**config.mk**
```make
export PLATFORM = ihp-sg13g2
export DESIGN_NAME = pipe_hazard_ctrl
export DESIGN_NICKNAME = d
export VERILOG_FILES = /design/src/rtl/pipe_hazard_ctrl.sv
export SDC_FILE = /design/constraint.sdc
export NUM_CORES = 1
export LEC_CHECK = 0
export BUFFER_PORTS_ARGS = -buffer_cell sg13g2_buf_2
export CORE_ASPECT_RATIO = 0.75
export CORE_UTILIZATION = 53
export CTS_CLUSTER_SIZE = 7
export DETAILED_ROUTE_END_ITERATION = 8
export MAX_ROUTING_LAYER = Metal4
export PLACE_DENSITY = 0.95
export SYNTH_ARGS = -nofsm -noshare
export SYNTH_HDL_FRONTEND = slang
export SYNTH_SLANG_ARGS = --single-unit
```
**constraint.sdc**
```tcl
create_clock -name clk -period 4.1 [get_ports clk]
set_input_delay 0.205 -clock clk [delete_from_list [all_inputs] [get_ports clk]]
set_output_delay 0.205 -clock clk [all_outputs]
set_load 0.1 [all_outputs]
```
**src/rtl/pipe_hazard_ctrl.sv**
```systemverilog
// Pipeline hazard controller: operand forwarding, load-use and multi-cycle stalls,
// redirect squash sequencing and saturating stall/flush counters. state_o: 0 RUN, 1 MC_WAIT, 2 SQUASH.
module pipe_hazard_ctrl #(
    parameter int XLEN        = 32,
    parameter int NFWD        = 2,
    parameter int LOAD_LAT    = 1,
    parameter int FLUSH_DEPTH = 2,
    parameter int CW          = 32
) (
    input  logic                 clk,
    input  logic                 rst_n,
    input  logic                 de_valid_i,
    input  logic [4:0]           de_rs1_i,
    input  logic [4:0]           de_rs2_i,
    input  logic                 de_use_rs1_i,
    input  logic                 de_use_rs2_i,
    input  logic [XLEN-1:0]      de_rs1_data_i,
    input  logic [XLEN-1:0]      de_rs2_data_i,
    input  logic [5*NFWD-1:0]    src_rd_i,
    input  logic [NFWD-1:0]      src_we_i,
    input  logic [NFWD-1:0]      src_is_load_i,
    input  logic [XLEN*NFWD-1:0] src_data_i,
    input  logic                 redirect_i,
    input  logic                 mc_start_i,
    input  logic                 mc_done_i,
    input  logic                 cnt_clr_i,
    output logic [XLEN-1:0]      rs1_o,
    output logic [XLEN-1:0]      rs2_o,
    output logic                 stall_o,
    output logic                 flush_o,
    output logic [CW-1:0]        stall_cycles_o,
    output logic [CW-1:0]        flush_events_o,
    output logic [1:0]           state_o
);

    typedef enum logic [1:0] {RUN = 2'd0, MC_WAIT = 2'd1, SQUASH = 2'd2} state_t;

    localparam int FCW = (FLUSH_DEPTH > 1) ? $clog2(FLUSH_DEPTH) : 1;
    localparam logic [FCW-1:0] RELOAD = FCW'(FLUSH_DEPTH - 1);

    // Returns {load_use, operand}; the loop runs oldest-first so the youngest match wins.
    function automatic logic [XLEN:0] fwd_sel(
        input logic [4:0]           addr,
        input logic                 use_rs,
        input logic [XLEN-1:0]      rf_data,
        input logic [5*NFWD-1:0]    rd,
        input logic [NFWD-1:0]      we,
        input logic [NFWD-1:0]      ld,
        input logic [XLEN*NFWD-1:0] data
    );
        logic [XLEN:0] r;
        r = {1'b0, rf_data};
        for (int i = NFWD - 1; i >= 0; i--) begin
            if (use_rs && (addr != 5'd0) && we[i] && (rd[5*i +: 5] == addr))
                r = {ld[i] && (i < LOAD_LAT), data[XLEN*i +: XLEN]};
        end
        return r;
    endfunction

    state_t          state_q, state_d;
    logic [FCW-1:0]  sq_cnt_q, sq_cnt_d;
    logic [CW-1:0]   stall_cyc_q, stall_cyc_d;
    logic [CW-1:0]   flush_evt_q, flush_evt_d;
    logic [XLEN:0]   fwd1, fwd2;
    logic            load_use;
    logic            stall, flush, redirect_acc;

    always_comb begin
        fwd1     = fwd_sel(de_rs1_i, de_use_rs1_i, de_rs1_data_i, src_rd_i, src_we_i,
                           src_is_load_i, src_data_i);
        fwd2     = fwd_sel(de_rs2_i, de_use_rs2_i, de_rs2_data_i, src_rd_i, src_we_i,
                           src_is_load_i, src_data_i);
        load_use = de_valid_i && (fwd1[XLEN] || fwd2[XLEN]);
    end

    assign rs1_o = fwd1[XLEN-1:0];
    assign rs2_o = fwd2[XLEN-1:0];

    always_comb begin
        state_d      = state_q;
        sq_cnt_d     = sq_cnt_q;
        stall        = 1'b0;
        flush        = 1'b0;
        redirect_acc = 1'b0;
        case (state_q)
            RUN: begin
                if (redirect_i) begin
                    flush        = 1'b1;
                    redirect_acc = 1'b1;
                    sq_cnt_d     = RELOAD;
                    state_d      = SQUASH;
                end else begin
                    stall = load_use;
                    if (mc_start_i && de_valid_i && !load_use) state_d = MC_WAIT;
                end
            end
            MC_WAIT: begin
                if (mc_done_i) state_d = RUN;
                else           stall   = 1'b1;
            end
            SQUASH: begin
                flush = 1'b1;
                if (redirect_i) begin
                    redirect_acc = 1'b1;
                    sq_cnt_d     = RELOAD;
                end else if (sq_cnt_q == '0) begin
                    state_d = RUN;
                end else begin
                    sq_cnt_d = sq_cnt_q - FCW'(1);
                end
            end
            default: state_d = RUN;
        endcase
    end

    // Reset gating keeps the combinational load-use path from leaking out during reset.
    assign stall_o = rst_n && stall;
    assign flush_o = rst_n && flush;
    assign state_o = state_q;

    always_comb begin
        stall_cyc_d = stall_cyc_q;
        flush_evt_d = flush_evt_q;
        if (cnt_clr_i) begin
            stall_cyc_d = '0;
            flush_evt_d = '0;
        end else begin
            if (stall_o && (stall_cyc_q != {CW{1'b1}}))      stall_cyc_d = stall_cyc_q + CW'(1);
            if (redirect_acc && (flush_evt_q != {CW{1'b1}})) flush_evt_d = flush_evt_q + CW'(1);
        end
    end

    always_ff @(posedge clk or negedge rst_n) begin
        if (!rst_n) begin
            state_q     <= RUN;
            sq_cnt_q    <= '0;
            stall_cyc_q <= '0;
            flush_evt_q <= '0;
        end else begin
            state_q     <= state_d;
            sq_cnt_q    <= sq_cnt_d;
            stall_cyc_q <= stall_cyc_d;
            flush_evt_q <= flush_evt_d;
        end
    end

    assign stall_cycles_o = stall_cyc_q;
    assign flush_events_o = flush_evt_q;

endmodule

```
==> summary.md <==
* Std-Cell Rows: 30
* startpoint of the worst-slack reg-to-reg timing path: state_o[0]
* P per Cell Area: 156 nW/um^2
* reported leakage power: 399 nW
* biggest area consumer among synthesized cells: sg13g2_dfrbpq_1
* post-synthesis cell type count: 31
* post-synthesis instance area: 9830 um^2
* total grt overflow: 0
* count of endpoints failing setup in the final report: 0
* highest metal layer with signal wires: Metal4
* final critical-path share of the clock period: 58.0%
* clock network fraction of total power: 40.3%
* commonest cells in the synthesized netlist: 151 x sg13g2_mux2_1, 67 x sg13g2_dfrbpq_1, 58 x sg13g2_nor2_1, 31 x sg13g2_xor2_1, 29 x sg13g2_nand4_1
* Metal4 wirelength from detailed routing: 1510 um
* post-route total power: 2.07 mW
* capturing element type of the critical path: primary output
* global-route wire length before repair: 43500 um
* startpoint types: input port
* worst-skew pair later-pin latency: 0.29 ns
* max-fanout violation count: 1
* estimated wirelength of the detail-placed design: 25200 um
* fraction of layout cells with a size suffix above 1: 34.5%
* register clock-pin slew on the reported worst setup and hold paths: 0.03 ns
* GRT Total Usage: 17.9%
* Sw Share: 23.0%
* Ports: 293
* post-cts repair resize count: 0
* final-stage net count: 1074
* number of buffers between clock root and the deepest sink: 2
* horizontal die dimension: 192 um
* global placement routability congestion: 0.713
* Hold Path End: state_o[1]
* Gate Count Post-Synth: 596
* number of DRC violations after detailed-routing iteration 0: 460
* routed length per placed instance: 32.0 um
* violations in the final reports: fanout limit
* internal reg-to-reg setup slack: 2.07 ns
* least setup slack across all paths after layout: 1.72 ns
* sequential area share after synthesis: 33.4%
* Primary FF master, synth: sg13g2_dfrbpq_1
* library cell with the highest instance count after synthesis: sg13g2_mux2_1
* buffers inserted during post-CTS setup optimization: 0
* critical hold path startpoint: redirect_i
* final critical path time including I/O delays and setup: 2.38 ns
* pin count of the biggest net entering global routing: 17
* worst slack after detailed placement: 1.76 ns
* first-pass detailed-route iteration total: 5
* Remaining DRCs: 0
* worst setup path class: input port to primary output
* Peak supply drop: 0.00295 V
* combinational group share of total power: 16.5%
* number of warnings reported in the yosys synthesis log: 1
* number of tap instances: 0
* R2R depth: 9
* count of state elements after synthesis: 67
* final cell count without fillers: 924
* Initial Util: 55.2%
* Area growth syn-to-layout: 34.6%
* share of Yosys cell area claimed by the top area cell type: 33.4%
* internal power of the cells: 1.59 mW
* top cells by area in the synthesized netlist: sg13g2_dfrbpq_1 33%, sg13g2_mux2_1 28%, sg13g2_xor2_1 4.6%
* NetSw: 0.477 mW
* diode insertion count for antenna repair: 0
* Hold Path Stages: 3
* FF-to-FF End: stall_cycles_o[27]
* Mapped Nets: 757
* total routed wirelength: 29500 um
* slew at the pin closest to its max-slew limit: 0.629 ns
* clock tree sinks: 67
* final sum of negative setup slack: 0 ns
* via count: 5679
* count of endpoints failing hold in the final timing report: 0
* clock skew: 0.00585 ns
* Worst Path Required: 3.89 ns
* max-slew violation count: 0
* data arrival time of the critical path: 2.17 ns
* Num CTS Buffers: 17
* mean number of vias per cell: 6.15
* fill cell count: 739
* initial antenna violation count: 0
* relative contribution of sequential cells to total power: 43.2%
* Clock Root Buffer: sg13g2_buf_8
* DR WL Metal3: 13100 um
* Die Height: 153 um
* Core ar.: 17800 um^2
* headroom to the max-slew limit: 74.9%
* worst hold path class: input port to flop
* peak clock frequency supported by timing: 421 MHz
* H-tree levels: 4
* Metal2 Routed Length: 15000 um
* hold slack final: 0.110 ns
* status: finished, violations left
* residual antenna-violating net count after detailed routing: 0
* hold bufs inserted after CTS: 0
* highest fanout seen on the critical path: 8
* die area: 29400 um^2
* syn_area_per_cell: 16.5 um^2
* number of global-route vias before repair: 5656
* number of buffers added on ports: 291
* max-cap check violation count: 0
* unrepaired setup endpoints after global routing: no
* TritonCTS clock tree: built
* cell count after placement: 894
[sequential cells by signal, summed over array words and instances, names as in the netlist]
name            flops
state_o             2
sq_cnt_q            1
stall_cycles_o     32
flush_events_o     32
[power groups by stage]
stage                     combinational (mW)  sequential (mW)  clock (mW)
after floorplan                        0.205            0.915           0
after global placement                 0.330            0.901           0
after detailed placement               0.338            0.902           0
after CTS                              0.339            0.894       0.844
after global routing                   0.357            0.894       0.875
final                                  0.342            0.894       0.835
[final cells by class]
cell class | count | area, um^2 | area share [%]
Clock buffer | 17 | 749 | 5.66
Multi-Input combinational cell | 460 | 5990 | 45.2
Inverter | 25 | 136 | 1.03
Sequential cell | 67 | 3280 | 24.8
Clock inverter | 13 | 70.8 | 0.535
Timing Repair Buffer | 342 | 3010 | 22.7
[layer usage]
layer,up-vias,global-route usage [%]
Metal5,-,-
Metal3,246,20.1
Metal2,2633,32.7
Metal1,2800,-
Metal4,0,0.433
[cells in the final DEF, fill, tap and decap left out, types with 12 or more instances in the layout]
cell,n
sg13g2_xor2_1,31
sg13g2_buf_2,291
sg13g2_and2_1,19
sg13g2_and4_1,12
sg13g2_and3_1,13
sg13g2_dfrbpq_1,67
sg13g2_xnor2_1,16
sg13g2_nor2_1,58
sg13g2_buf_1,51
sg13g2_mux2_1,151
sg13g2_buf_16,16
sg13g2_nand2_1,16
sg13g2_inv_1,38
sg13g2_nand4_1,29
sg13g2_nor2b_1,23
sg13g2_nand3_1,27
sg13g2_a21oi_1,13
sg13g2_nor3_1,14
[worst max-delay path, cell delays in order]
cell and delay (ns):
sg13g2_buf_2 0.08, sg13g2_xor2_1 0.11, sg13g2_nor4_1 0.16, sg13g2_nand4_1 0.56
sg13g2_buf_1 0.29, sg13g2_buf_1 0.23, sg13g2_mux2_1 0.19, sg13g2_mux2_1 0.11
sg13g2_buf_2 0.22
[metrics by stage]
stage / util (%) / cell area (um^2)
after global placement: 69.8 / 12400
after detailed placement: 69.8 / 12400
after CTS: 74.4 / 13200
after global routing: 74.4 / 13200
after floorplan: - / 9830
final: 74.4 / 13200
[worst max path at each step]
| stage | slack [ns] | cells past startpoint | end | startpoint |
|---|---|---|---|---|
| 2_1_floorplan | 2.38 | 7 | stall_cycles_o[30] | stall_cycles_o[20] |
| 5_1_grt | 1.64 | 9 | rs1_o[12] | src_rd_i[9] |
| 3_5_place_dp | 1.76 | 9 | rs1_o[12] | src_rd_i[9] |
| 6_report | 1.72 | 9 | rs1_o[12] | src_rd_i[9] |
| 4_1_cts | 1.77 | 9 | rs1_o[12] | src_rd_i[9] |
| 3_3_place_gp | 1.82 | 9 | rs1_o[16] | de_rs1_i[2] |
[cell families (layout without fill, tap and decap cells)]
| kind of cell | count (synthesis) | after routing | share of synthesized area [%] |
|---|---|---|---|
| XOR/XNOR | 47 | 47 | 6.94 |
| buffers and inverters | 69 | 397 | 5.70 |
| flip-flops | 67 | 67 | 33.4 |
| multiplexers | 151 | 151 | 27.9 |
| AO/OA/AOI/OAI | 26 | 26 | 2.80 |
| AND/OR/NAND/NOR | 236 | 236 | 23.3 |
(Power assumes the default switching activity.)
